===== src/rtl/result_pairer.sv =====
// result_pairer: pairs 32-bit and 64-bit pipeline results in arrival order into seq-tagged records
//
// Ports:
//   clk           sole clock, rising edge
//   rst           asynchronous active-low reset
//   in1_data/_valid   32-bit result strobe (pushed into the pending FIFO)
//   in2_data/_valid   64-bit result strobe (pairs with oldest pending 32-bit result)
//   res_sum/_sum1/_seq/_valid, res_ready   FWFT valid/ready record output
//   pend_count    pending FIFO occupancy
//   err_orphan    sticky: 64-bit result with no 32-bit partner
//   err_overflow  sticky: pending or output FIFO overflow
//   drop_cnt      saturating count of dropped in1 entries and records
//   clr_err       synchronous clear of the error flags and drop_cnt
module result_pairer #(
   parameter int PEND_DEPTH = 4,
   parameter int OUT_DEPTH  = 4,
   parameter int SEQ_W      = 8
) (
   input  logic                          clk,
   input  logic                          rst,
   input  logic [31:0]                   in1_data,
   input  logic                          in1_valid,
   input  logic [63:0]                   in2_data,
   input  logic                          in2_valid,
   output logic [31:0]                   res_sum,
   output logic [63:0]                   res_sum1,
   output logic [SEQ_W-1:0]              res_seq,
   output logic                          res_valid,
   input  logic                          res_ready,
   output logic [$clog2(PEND_DEPTH):0]   pend_count,
   output logic                          err_orphan,
   output logic                          err_overflow,
   output logic [15:0]                   drop_cnt,
   input  logic                          clr_err
);
   localparam int PA = $clog2(PEND_DEPTH);
   localparam int PW = PA + 1;
   localparam int OA = $clog2(OUT_DEPTH);
   localparam int OW = OA + 1;
   localparam int RW = 96 + SEQ_W;

   logic [31:0]      pmem_q [PEND_DEPTH];
   logic [PA-1:0]    prd_q, pwr_q;
   logic [PW-1:0]    pcnt_q, pcnt_d;
   logic [RW-1:0]    omem_q [OUT_DEPTH];
   logic [OA-1:0]    ord_q, owr_q;
   logic [OW-1:0]    ocnt_q, ocnt_d;
   logic [SEQ_W-1:0] seq_q;
   logic             orphan_q, orphan_d, ovf_q, ovf_d;
   logic [15:0]      drop_q, drop_d;
   logic [16:0]      drop_sum;
   logic             p_empty, p_full, p_pop, p_push, p_drop, bypass, orphan, pair;
   logic             o_full, o_pop, o_push, o_drop;
   logic [31:0]      pair_sum;
   logic [RW-1:0]    head;

   always_comb begin
      p_empty  = pcnt_q == '0;
      p_full   = pcnt_q == PW'(PEND_DEPTH);
      p_pop    = in2_valid & ~p_empty;
      // with nothing pending, a coincident in1 is consumed directly and never stored
      bypass   = in2_valid & p_empty & in1_valid;
      orphan   = in2_valid & p_empty & ~in1_valid;
      p_push   = in1_valid & ~bypass & (~p_full | p_pop);
      p_drop   = in1_valid & ~bypass & p_full & ~p_pop;
      pair     = p_pop | bypass;
      pair_sum = p_pop ? pmem_q[prd_q] : in1_data;
      o_full   = ocnt_q == OW'(OUT_DEPTH);
      o_pop    = res_valid & res_ready;
      o_push   = pair & (~o_full | o_pop);
      o_drop   = pair & o_full & ~o_pop;
      pcnt_d   = pcnt_q + PW'(p_push) - PW'(p_pop);
      ocnt_d   = ocnt_q + OW'(o_push) - OW'(o_pop);
      drop_sum = {1'b0, drop_q} + 17'(p_drop) + 17'(o_drop);
      drop_d   = clr_err ? 16'd0 : drop_sum[16] ? 16'hFFFF : drop_sum[15:0];
      orphan_d = ~clr_err & (orphan_q | orphan);
      ovf_d    = ~clr_err & (ovf_q | p_drop | o_drop);
   end

   always_ff @(posedge clk) begin
      if (p_push) pmem_q[pwr_q] <= in1_data;
      if (o_push) omem_q[owr_q] <= {pair_sum, in2_data, seq_q};
   end

   always_ff @(posedge clk or negedge rst) begin
      if (!rst) begin
         prd_q    <= '0;
         pwr_q    <= '0;
         pcnt_q   <= '0;
         ord_q    <= '0;
         owr_q    <= '0;
         ocnt_q   <= '0;
         seq_q    <= '0;
         orphan_q <= 1'b0;
         ovf_q    <= 1'b0;
         drop_q   <= '0;
      end else begin
         prd_q    <= prd_q + PA'(p_pop);
         pwr_q    <= pwr_q + PA'(p_push);
         pcnt_q   <= pcnt_d;
         ord_q    <= ord_q + OA'(o_pop);
         owr_q    <= owr_q + OA'(o_push);
         ocnt_q   <= ocnt_d;
         // seq advances even when the record is dropped so the consumer sees the gap
         seq_q    <= seq_q + SEQ_W'(pair);
         orphan_q <= orphan_d;
         ovf_q    <= ovf_d;
         drop_q   <= drop_d;
      end
   end

   always_comb begin
      res_valid = ocnt_q != '0;
      head      = omem_q[ord_q];
      {res_sum, res_sum1, res_seq} = res_valid ? head : '0;
      pend_count   = pcnt_q;
      err_orphan   = orphan_q;
      err_overflow = ovf_q;
      drop_cnt     = drop_q;
   end
endmodule


===== config.mk =====
export PLATFORM = asap7
export DESIGN_NAME = result_pairer
export DESIGN_NICKNAME = d
export VERILOG_FILES = /design/src/rtl/result_pairer.sv
export SDC_FILE = /design/constraint.sdc
export NUM_CORES = 1
export LEC_CHECK = 0
export ABC_CLOCK_PERIOD_IN_PS = 400
export BUFFER_PORTS_ARGS = -buffer_cell BUFx4_ASAP7_75t_R
export CAP_MARGIN = 20
export CORE_ASPECT_RATIO = 1.25
export CORE_MARGIN = 1.2
export CORE_UTILIZATION = 61
export CORNER = BC
export DETAILED_ROUTE_END_ITERATION = 8
export GPL_ROUTABILITY_DRIVEN = 1
export PLACE_DENSITY = 0.87
export RECOVER_POWER = 50
export SYNTH_ARGS = -nofsm -noshare
export SYNTH_HDL_FRONTEND = slang
export SYNTH_SLANG_ARGS = --single-unit

===== constraint.sdc =====
# times in ps, capacitances in fF
create_clock -name clk -period 400 [get_ports clk]
set_input_delay 80 -clock clk [delete_from_list [all_inputs] [get_ports clk]]
set_output_delay 80 -clock clk [all_outputs]
set_load 10 [all_outputs]

[Yosys cells after proc, flatten, opt, wreduce, memory -nomap -nowiden]
Memories as Yosys holds them, arrays and structs flattened.
Index checks and enable logic that the tools add are counted.
Word-level totals
  register bits: 40
  bits in writable memories: 544
  output and inout bits: 126
  word-level logic and storage cells: 63
  memories kept: 2
Memories
  omem_q: words 4, bits a word 104, rd ports 1, clocked after Yosys merged registers in 0, wr ports 1, line 45  | logic [RW-1:0] omem_q [OUT_DEPTH];
  pmem_q: words 4, bits a word 32, rd ports 1, clocked after Yosys merged registers in 0, wr ports 1, line 42  | logic [31:0] pmem_q [PEND_DEPTH];
Cells by class
  add/sub/neg operators: 11
  eq/ne operators: 2
  multiplexer cells: 8
  bitwise operators: 28
  reduce and logical (&&, ||, !) cells: 2
Operators with widths (number)
  $mux 104: 1
  $mux 16: 2
  $mux 32: 1
  $add 16x1->17: 1
  $add 17x1->17: 1
  $and 1x1->1: 14
  $add 2x1->2: 4
  $add 8x1->8: 1
  $not 1->1: 8
  $add 3x1->3: 2
  $eq 3x3->1 const B: 2
  $or 1x1->1: 6
  $sub 3x1->3: 2
  $mux 1: 4
  $logic_not 3->1: 1
  $reduce_bool 3->1: 1

[Depth between registers and ports, before layout]
Gate-level depths: netlist of run 1.
  depth in word-level cells: 11
  gate-level depth with buffers: 12
  mapped depth without buffers: 9

[Least setup slack after synthesis of run 1]
OpenSTA, ideal clock, no wires.
  path type: in2reg
  start point: input port in1_valid
  end point: register drop_q[0] (netlist: drop_cnt[0])
  arrival time: 366.4 ps
  slack: 18.4 ps
  stages: 12
  buffers on the path: 3
  path through: BUFx2 INVx1 AO31x2 NOR2x1 FAx1 OR5x2 OR4x2 OR4x2 OR3x1 BUFx6f BUFx12f AOI21x1
On the way
  longest elaborated chain between the ends: 9
  elaborated cells between the ends (all ways): 12
  classes of those cells: add/sub (2); mux (2); bitwise (8)
Ends and longest elaborated chain
  start: declaration: line 22  | input logic in1_valid,
  $and 1x1->1: line 62  | bypass = in2_valid & p_empty & in1_valid;
  $not 1->1: line 65  | p_drop = in1_valid & ~bypass & p_full & ~p_pop;
  $and 1x1->1 (3 in series): line 65
  $add 16x1->17: line 74  | drop_sum = {1'b0, drop_q} + 17'(p_drop) + 17'(o_drop);
  $add 17x1->17 *: line 74
  $mux 16 * (2 in series): line 75  | drop_d = clr_err ? 16'd0 : drop_sum[16] ? 16'hFFFF : drop_sum[15:0];
  net drop_d[0]: line 50  | logic [15:0] drop_q, drop_d;
  end signal: assignment: line 108  | drop_q <= drop_d;
  end: declaration: line 50
Mark *: on every way through the listed nets, which the timed path passes. The rest lies on a longest branch.

[Worst setup path in the final report of run 1]
  start point: register ord_q[1]
  end point: output port res_sum1[40]
On the way
  longest elaborated chain between the ends: 2
Ends and longest elaborated chain
  start: declaration: line 46  | logic [OA-1:0] ord_q, owr_q;
  start signal: assignment: line 101  | ord_q <= ord_q + OA'(o_pop);
  $mem_v2 4x104
  $mux 104: line 115  | {res_sum, res_sum1, res_seq} = res_valid ? head : '0;
  end: declaration: line 26  | output logic [63:0] res_sum1,
Every way passes these cells.

==> flow_summary.json, run 1 <==
{
  "clock-sinks": 584,
  "dieArea_um2": 766,
  "tritoncts": "built",
  "power_density_mw_per_mm2": 35000,
  "r2r_start": "pend_count[1]$_DFF_PN0_",
  "worst_slew_pin_slew_ps": 232,
  "port_buffers": 227,
  "drc_errors": 0,
  "place_area_um2": 411,
  "r2r-end": "drop_cnt[6]$_DFF_PN0_",
  "postCtsSetupBuffers": 0,
  "leakagePower_nw": 251,
  "root_buffer": "BUFx8",
  "cap_viol_max_count": 0,
  "fin_nets": 3297,
  "clk_path_buf_depth": 3,
  "fill_cells": 3064,
  "synthToLayoutAreaGrowth_pct": 8.35,
  "initial_core_util_pct": 61.6,
  "path_max_fanout": 54,
  "dp_slack_ps": 16.7,
  "p_seq_share_pct": 34.9,
  "holdBufCountCts": 0,
  "power.internal_mw": 8.87,
  "drtAntennaViolNets": 0,
  "grt.overflow.total": 0,
  "r2r_cells": 10,
  "max_freq_ghz": 2.57,
  "setup_viol": 0,
  "num_io_pins": 228,
  "wl_m4_um": 770,
  "vdd_drop_max_mv": 8.42,
  "numCtsBuffers": 28,
  "regToRegSetupSlack_ps": 35,
  "final-max-slew-violation-count": 0,
  "grt_use_total_pct": 11.4,
  "drive_above_1_share_pct": 27.5,
  "synthCells": 3066,
  "p_comb_share_pct": 54.1,
  "wl_m2_um": 2690,
  "dp_hpwl_um": 4950,
  "post_cts_resized": 0,
  "rows": 104,
  "m3_length_um": 3780,
  "hp-class": "input pin to flop",
  "whs_ps": 21.8,
  "stdcell_area_um2": 422,
  "worstSetupStartpointType": "flop",
  "ys_types": 33,
  "drtIter0Drc": 675,
  "synth_area_per_cell_um2": 0.127,
  "grt_pass1_wl_um": 11800,
  "ys_ff_latch": 584,
  "clk_latency_ps": 77,
  "relSlewSlack_pct": 27.5,
  "wirelength_um": 7390,
  "layout_min_cycle_time_ps": 389,
  "yosys.area.top_type_share_pct": 40.7,
  "switching_share_pct": 39.9,
  "synth.area.top_cells": "DFFHQNx1 (41%), NOR2x1 (11%), AO21x1 (11%)",
  "diodes": 0,
  "vias": 25618,
  "clock_skew_ps": 8.44,
  "worst_slack_ps": 11.3,
  "seqCellArea_um2": 174,
  "rsz0062_at_grt": "no",
  "grt_pass1_vias": 24049,
  "drt_first_pass_iters": 4,
  "place_congestion": 0.559,
  "outcome": "finished clean",
  "routedWlPerCell_um": 2.16,
  "period_share_pct": 97.2,
  "grt_start_max_net_pins": 65,
  "p_switching_mw": 5.89,
  "tns_ps": 0,
  "coreArea_um2": 632,
  "required_ps": 320,
  "worstPathArrival_ps": 309,
  "min_to": "omem_q[3][10]$_DFFE_PP_",
  "yosysWarnings": 1,
  "pwr-share-clk_pct": 11.0,
  "seq_area_frac_synth_pct": 44.6,
  "end_kind": "primary output",
  "syn_area_um2": 389,
  "dieWidth_um": 25.0,
  "synth_top_area_cell": "DFFHQNx1",
  "clk_pin_slew_ps": 18,
  "die_h_um": 30.6,
  "multi_input_area_um2": 184,
  "htree_levels": 1,
  "worstHoldStart": "in2_data[2]",
  "criticalPathCategory": "flop to primary output",
  "viasPerCell": 7.49,
  "hold_path_depth": 2,
  "finalHoldViolations": 0
}
## flip-flops by register name (all words and copies together), names as in the netlist
signal        count
seq_q             8
prd_q             2
pmem_q          128
ord_q             2
err_overflow      1
omem_q          416
pwr_q             2
ocnt_q            3
err_orphan        1
owr_q             2
pend_count        3
drop_cnt         16
## cells in the mapped netlist (all sizes together)
| library cell | number |
|---|---|
| BUF | 241 |
| OA211 | 273 |
| AOI211 | 1 |
| NAND2 | 327 |
| AND3 | 10 |
| NOR2 | 485 |
| AOI22 | 1 |
| FA | 3 |
| INV | 310 |
| XOR2 | 7 |
| OAI21 | 8 |
| OR4 | 8 |
| OR3 | 44 |
| TIEHI | 1 |
| AOI21 | 30 |
| OA31 | 2 |
| AND2 | 24 |
| DFFASRHQN | 40 |
| OR2 | 6 |
| AND4 | 5 |
| OA21 | 192 |
| XNOR2 | 20 |
| AO21 | 481 |
| AO31 | 1 |
| OR5 | 2 |
| DFFHQN | 544 |
## metrics by stage
step                power, mW  util, %  instances
global placement         13.1     65.0       3370
detailed placement       13.2     65.0       3370
floorplan                11.9        -       3105
finish                   14.8     66.7       3422
CTS                      14.8     67.0       3422
global route             15.2     66.7       3422
## area by class of cell
class                           instances  area share [%]
Tap cell                              208            1.44
Clock inverter                          7           0.200
Inverter                              310            3.22
Timing Repair Buffer                  298            7.05
Clock buffer                           45            2.87
Tie cell                               40           0.415
Multi-Input combinational cell       1930            43.6
Sequential cell                       584            41.2
## critical path: stages, from the launching register on
cell         delay [ps]
DFFASRHQNx1          50
BUFx6f               24
BUFx6f               29
OA211x2              44
OA21x2               17
BUFx4                25
## worst max-delay path by stage
stage	from	slack (ps)	endpoint
5_1_grt	ocnt_q[1]$_DFF_PN0_	7	res_sum[15]
4_1_cts	ocnt_q[1]$_DFF_PN0_	14	res_sum[15]
2_1_floorplan	in1_valid	18	drop_cnt[0]$_DFF_PN0_
3_3_place_gp	res_ready	22	drop_cnt[0]$_DFF_PN0_
3_5_place_dp	res_ready	17	drop_cnt[0]$_DFF_PN0_
6_report	ord_q[1]$_DFF_PN0_	11	res_sum1[40]
## logic make-up after synthesis
| group | Yosys count | synth area share, % |
|---|---|---|
| flops | 584 | 44.6 |
| simple gates | 911 | 20.6 |
| other cells | 1 | 0.0112 |
| fa+ha+maj | 3 | 0.157 |
| compound gates | 989 | 25.4 |
| xor+xnor | 27 | 1.11 |
| buf+inv | 551 | 8.11 |
## cell usage in the layout, fill, tap and decap left out, types with 7 or more instances in the layout
| master | netlist | layout |
|---|---|---|
| DFFHQNx1 | 544 | 544 |
| NOR2x1 | 485 | 485 |
| AO21x1 | 481 | 481 |
| NAND2x1 | 327 | 327 |
| INVx1 | 310 | 309 |
| OA211x2 | 273 | 273 |
| BUFx4 | 0 | 205 |
| OA21x2 | 192 | 192 |
| BUFx2 | 227 | 47 |
| OR3x1 | 41 | 40 |
| DFFASRHQNx1 | 40 | 40 |
| TIEHIx1 | 1 | 40 |
| AOI21x1 | 30 | 30 |
| BUFx16f | 0 | 26 |
| BUFx3 | 12 | 26 |
| AND2x2 | 24 | 24 |
| BUFx6f | 1 | 23 |
| XNOR2x2 | 20 | 20 |
| AND3x1 | 10 | 9 |
| OAI21x1 | 8 | 8 |
| XOR2x2 | 7 | 7 |
| BUFx12 | 0 | 7 |
## power by group through the flow
stage / Sequential [mW] / Combinational (mW) / Clock, mW
floorplan: 5.10 / 6.76 / 0
global placement: 5.20 / 7.88 / 0
detailed placement: 5.23 / 7.98 / 0
CTS: 5.15 / 8.01 / 1.64
global route: 5.21 / 8.29 / 1.69
finish: 5.15 / 7.99 / 1.62
## per-layer routing
metal  track usage, %  up-vias
M1                  -    10225
M2               26.1    13883
M3               25.2     1357
M4               2.10      151
M5               1.65        2
M6                  0        0
M7                  0        -
(Power assumes the default switching activity.)
==> run 2, diff against run 1 <==
--- a/config.mk
+++ b/config.mk
@@ -10,11 +10,11 @@
 export CAP_MARGIN = 20
 export CORE_ASPECT_RATIO = 1.25
 export CORE_MARGIN = 1.2
-export CORE_UTILIZATION = 61
+export CORE_UTILIZATION = 25
 export CORNER = BC
 export DETAILED_ROUTE_END_ITERATION = 8
 export GPL_ROUTABILITY_DRIVEN = 1
-export PLACE_DENSITY = 0.87
+export PLACE_DENSITY = 0.46
 export RECOVER_POWER = 50
 export SYNTH_ARGS = -nofsm -noshare
 export SYNTH_HDL_FRONTEND = slang
==> flow_summary.json, run 2 (synthesis results as in run 1) <==
{
  "worstSetupStartpointType": "flop",
  "end_kind": "primary output",
  "relSlewSlack_pct": 42.3,
  "clk_latency_ps": 70,
  "finalHoldViolations": 0,
  "dieWidth_um": 37.7,
  "worstPathArrival_ps": 298,
  "initial_core_util_pct": 25.3,
  "clk_pin_slew_ps": 16,
  "grt_use_total_pct": 6.11,
  "leakagePower_nw": 259,
  "root_buffer": "BUFx16f",
  "place_area_um2": 419,
  "drc_errors": 0,
  "port_buffers": 227,
  "drive_above_1_share_pct": 28.3,
  "place_congestion": 0.527,
  "grt_pass1_vias": 22625,
  "power_density_mw_per_mm2": 35200,
  "grt_start_max_net_pins": 105,
  "viasPerCell": 6.86,
  "layout_min_cycle_time_ps": 378,
  "layout_commonest_cell": "DFFHQNx1",
  "htree_levels": 2,
  "die_h_um": 46.5,
  "drtAntennaViolNets": 0,
  "regMostFlops": "omem_q",
  "vias": 25085,
  "synthToLayoutAreaGrowth_pct": 11.7,
  "grt.overflow.total": 0,
  "stdcell_area_um2": 435,
  "path_max_fanout": 24,
  "required_ps": 320,
  "num_io_pins": 228,
  "setup_viol": 0,
  "holdBufCountCts": 0,
  "hp-class": "input pin to flop",
  "dp_hpwl_um": 5970,
  "tritoncts": "built",
  "mostFrequentLayoutCells": "DFFHQNx1 (544), NOR2x1 (485), AO21x1 (481)",
  "outcome": "finished clean",
  "clk_path_buf_depth": 3,
  "rows": 162,
  "drt_first_pass_iters": 4,
  "largest_reg_flops": 416,
  "max_freq_ghz": 2.65,
  "tns_ps": 0,
  "numCtsBuffers": 34,
  "diodes": 0,
  "clock_skew_ps": 8.53,
  "cap_viol_max_count": 0,
  "routedWlPerCell_um": 2.50,
  "drtIter0Drc": 520,
  "finalCoreUtilization_pct": 28.2,
  "criticalPathCategory": "flop to primary output",
  "wirelength_um": 9160,
  "vdd_drop_max_mv": 8.36,
  "final-max-slew-violation-count": 0,
  "fin_nets": 3332,
  "dieArea_mm2": 0.00175,
  "period_share_pct": 94.5,
  "coreArea_mm2": 0.00154,
  "rsz0062_at_grt": "no",
  "grt_pass1_wl_um": 13500,
  "worst_slew_pin_slew_ps": 185,
  "clock-sinks": 584
}
run 2: cell types whose count changed in the layout (fill, tap and decap cells not counted), sizes merged:
cell	delta
INV	+6
BUF	+32
CKINVDC	-1
run 2: final timing paths:
check | from | to | slack [ps] | depth (start not counted)
setup reg to reg | pend_count[1]$_DFF_PN0_ | drop_cnt[0]$_DFF_PN0_ | 43 | 10
setup / recovery | ocnt_q[1]$_DFF_PN0_ | res_sum[10] | 22 | 5
max in group asynchronous | rst | seq_q[5]$_DFF_PN0_ | 325 | 1
min in group asynchronous | rst | err_orphan$_DFF_PN0_ | 38 | 1
hold reg to reg | omem_q[1][2]$_DFFE_PP_ | omem_q[1][2]$_DFFE_PP_ | 38 | 1
hold / removal | in2_data[11] | omem_q[1][19]$_DFFE_PP_ | 30 | 2
run 2: cell type report:
type                       instances  area, um2
fill                            7083       1110
multi-input combinational       1930        184
sequential                       584        174
timing repair buffer             327       32.1
clock buffer                      48       16.8
inverter                         310       13.6
tap                              406       11.8
tie                               40       1.75
clock inverter                    12       1.01
run 2: through the flow:
stage / cells / power, mW / hold slack (ps) / setup slack, ps
after floorplan: 3105 / 11.9 / 36.5 / 18.4
after detailed placement: 3594 / 13.4 / 37.6 / 21.7
final: 3657 / 15.3 / 30.2 / 22.0
after global routing: 3657 / 15.9 / 22.8 / 0.377
after global placement: 3594 / 13.4 / 37.4 / 24.9
after CTS: 3654 / 15.5 / 5.59 / 0.292
run 2: timing repair:
item | 4_1_cts | 5_1_grt
setup buffers | 0 | 2
gates resized for setup | 0 | 5
gates cloned | 0 | 1
setup endpoints to repair | 1 | 45
pin swaps | 1 | 16
run 2: layer usage:
layer / GRT usage [%] / up-vias / wire [um]
M1: - / 10297 / -
M2: 14.7 / 13980 / 4120
M3: 12.2 / 670 / 4270
M4: 1.68 / 138 / 550
M5: 1.15 / 0 / 214
M6: 0 / 0 / 0
M7: 0 / - / 0
run 2: worst max-delay path, stage by stage, from the launching register on:
cell and delay, ps:
DFFASRHQNx1 49, INVx1 20, OR3x2 48, BUFx3 34
OA21x2 29, BUFx4 26
run 2: power by group:
part	internal, mW	switching, mW
Combinational	3.80	4.27
Clock	1.26	0.845
Sequential	4.24	0.878
==> run 3, diff against run 2 <==
--- a/config.mk
+++ b/config.mk
@@ -6,7 +6,7 @@
 export NUM_CORES = 1
 export LEC_CHECK = 0
 export ABC_CLOCK_PERIOD_IN_PS = 400
-export BUFFER_PORTS_ARGS = -buffer_cell BUFx4_ASAP7_75t_R
+export BUFFER_PORTS_ARGS = -buffer_cell BUFx2_ASAP7_75t_R
 export CAP_MARGIN = 20
 export CORE_ASPECT_RATIO = 1.25
 export CORE_MARGIN = 1.2
@@ -16,6 +16,7 @@
 export GPL_ROUTABILITY_DRIVEN = 1
 export PLACE_DENSITY = 0.46
 export RECOVER_POWER = 50
+export SKIP_LAST_GASP = 1
 export SYNTH_ARGS = -nofsm -noshare
 export SYNTH_HDL_FRONTEND = slang
 export SYNTH_SLANG_ARGS = --single-unit
==> flow_summary.json, run 3 (synthesis results as in run 1) <==
{
  "outcome": "finished clean",
  "layout_min_cycle_time_ps": 381,
  "port_buffers": 227,
  "clk_pin_slew_ps": 14,
  "worstSetupStartpointType": "flop",
  "grt_pass1_vias": 22429,
  "largest_reg_flops": 416,
  "holdBufCountCts": 0,
  "rsz0062_at_grt": "no",
  "power_density_mw_per_mm2": 35100,
  "grt.overflow.total": 0,
  "worstHoldStart": "in1_data[20]",
  "regMostFlops": "omem_q",
  "vias": 24944,
  "grt_pass1_wl_um": 13400,
  "dieArea_mm2": 0.00175,
  "criticalPathCategory": "flop to primary output",
  "dieWidth_um": 37.7,
  "die_h_um": 46.5,
  "finalHoldViolations": 0,
  "hp-class": "input pin to flop",
  "grt_start_max_net_pins": 92,
  "root_buffer": "BUFx16f",
  "clk_latency_ps": 69,
  "final_cells": 3657,
  "place_congestion": 0.525,
  "drt_first_pass_iters": 4,
  "htree_levels": 2,
  "dp_hpwl_um": 6000,
  "grt_use_total_pct": 6.07,
  "r2r_start": "pend_count[0]$_DFF_PN0_",
  "path_max_fanout": 65,
  "synthToLayoutAreaGrowth_pct": 10.5,
  "fin_nets": 3332,
  "diodes": 0,
  "num_io_pins": 228,
  "vdd_drop_max_mv": 8.02,
  "rows": 162,
  "min_to": "pmem_q[1][20]$_DFFE_PP_",
  "seqCellArea_um2": 174,
  "drc_errors": 0,
  "period_share_pct": 95.3,
  "clock-sinks": 584,
  "routedWlPerCell_um": 2.49,
  "hold_path_depth": 2,
  "multi_input_area_um2": 184,
  "drive_above_1_share_pct": 28.3,
  "layout_commonest_cell": "DFFHQNx1",
  "tns_ps": 0,
  "setup_viol": 0,
  "required_ps": 320,
  "wirelength_um": 9100,
  "worst_slew_pin_slew_ps": 203,
  "initial_core_util_pct": 25.3,
  "regToRegSetupSlack_ps": 46,
  "coreArea_mm2": 0.00154,
  "worstPathArrival_ps": 301,
  "numCtsBuffers": 35,
  "cap_viol_max_count": 0,
  "tritoncts": "built",
  "leakagePower_nw": 253,
  "end_kind": "primary output",
  "drtAntennaViolNets": 0,
  "r2r_cells": 10,
  "viasPerCell": 6.82,
  "clock_skew_ps": 8.06,
  "drtIter0Drc": 442,
  "final-max-slew-violation-count": 0,
  "max_freq_ghz": 2.62,
  "clk_path_buf_depth": 3,
  "relSlewSlack_pct": 36.6,
  "dp_cells": 3594,
  "mostFrequentLayoutCells": "DFFHQNx1 (544), NOR2x1 (485), AO21x1 (481)",
  "r2r-end": "drop_cnt[10]$_DFF_PN0_",
  "fill_cells": 7061
}
[run 3: changes by cell type in the layout (fill, tap and decap cells not counted), sizes merged]
cell,previous run,this run
BUF,375,376
CKINVDC,0,3
INV,322,318
[run 3: critical path, cell delays in order (launching register included)]
cell         delay, ps
DFFASRHQNx1         39
BUFx3               19
BUFx3               20
BUFx24              28
OA211x2             43
OA21x2              18
BUFx2               25
[run 3: repair_timing]
item	in CTS	in global routing
resized for setup	0	0
endpoints found under the setup margin	0	50
setup buffers	0	2
[run 3: through the flow]
stage               area [um2]  hold WS, ps  setup slack (ps)  total power [mW]  utilization, %
CTS                        432         12.6              2.10              15.3            28.0
global route               430         18.2              6.67              15.7            27.9
detailed placement         413         37.6              11.4              13.1            26.8
floorplan                  391         36.5              18.4              11.9               -
global placement           413         37.3              12.8              13.1            26.8
finish                     430         28.7              18.9              15.1            27.9
[run 3: report_power, final]
part / total [mW] / switching, mW / internal (mW)
clock: 2.17 / 0.863 / 1.31
combinational: 7.83 / 4.29 / 3.54
sequential: 5.10 / 0.858 / 4.24
total: 15.1 / 6.01 / 9.09
[run 3: routing by layer]
layer / track usage, % / up-vias / routed length (um)
M7: 0 / - / 0
M4: 1.73 / 122 / 554
M5: 1.11 / 2 / 205
M1: - / 10297 / -
M3: 12.2 / 694 / 4280
M6: 0 / 0 / 0
M2: 14.5 / 13829 / 4060
[run 3: worst max path at each step]
stage,cells past startpoint,from,to,slack [ps]
CTS,4,ord_q[1]$_DFF_PN0_,res_sum1[45],2
global route,6,ord_q[1]$_DFF_PN0_,res_sum1[40],7
detailed placement,11,in2_valid,drop_cnt[11]$_DFF_PN0_,11
floorplan,12,in1_valid,drop_cnt[0]$_DFF_PN0_,18
finish,6,ord_q[1]$_DFF_PN0_,res_sum1[40],19
global placement,11,in2_valid,drop_cnt[7]$_DFF_PN0_,13
[run 3: area by class of cell]
type	instances	share of cell area, %
tie	40	0.407
clock buffer	50	4.05
sequential	584	40.4
clock inverter	11	0.413
tap	406	2.75
timing repair buffer	326	6.08
inverter	310	3.15
multi-input combinational	1930	42.8
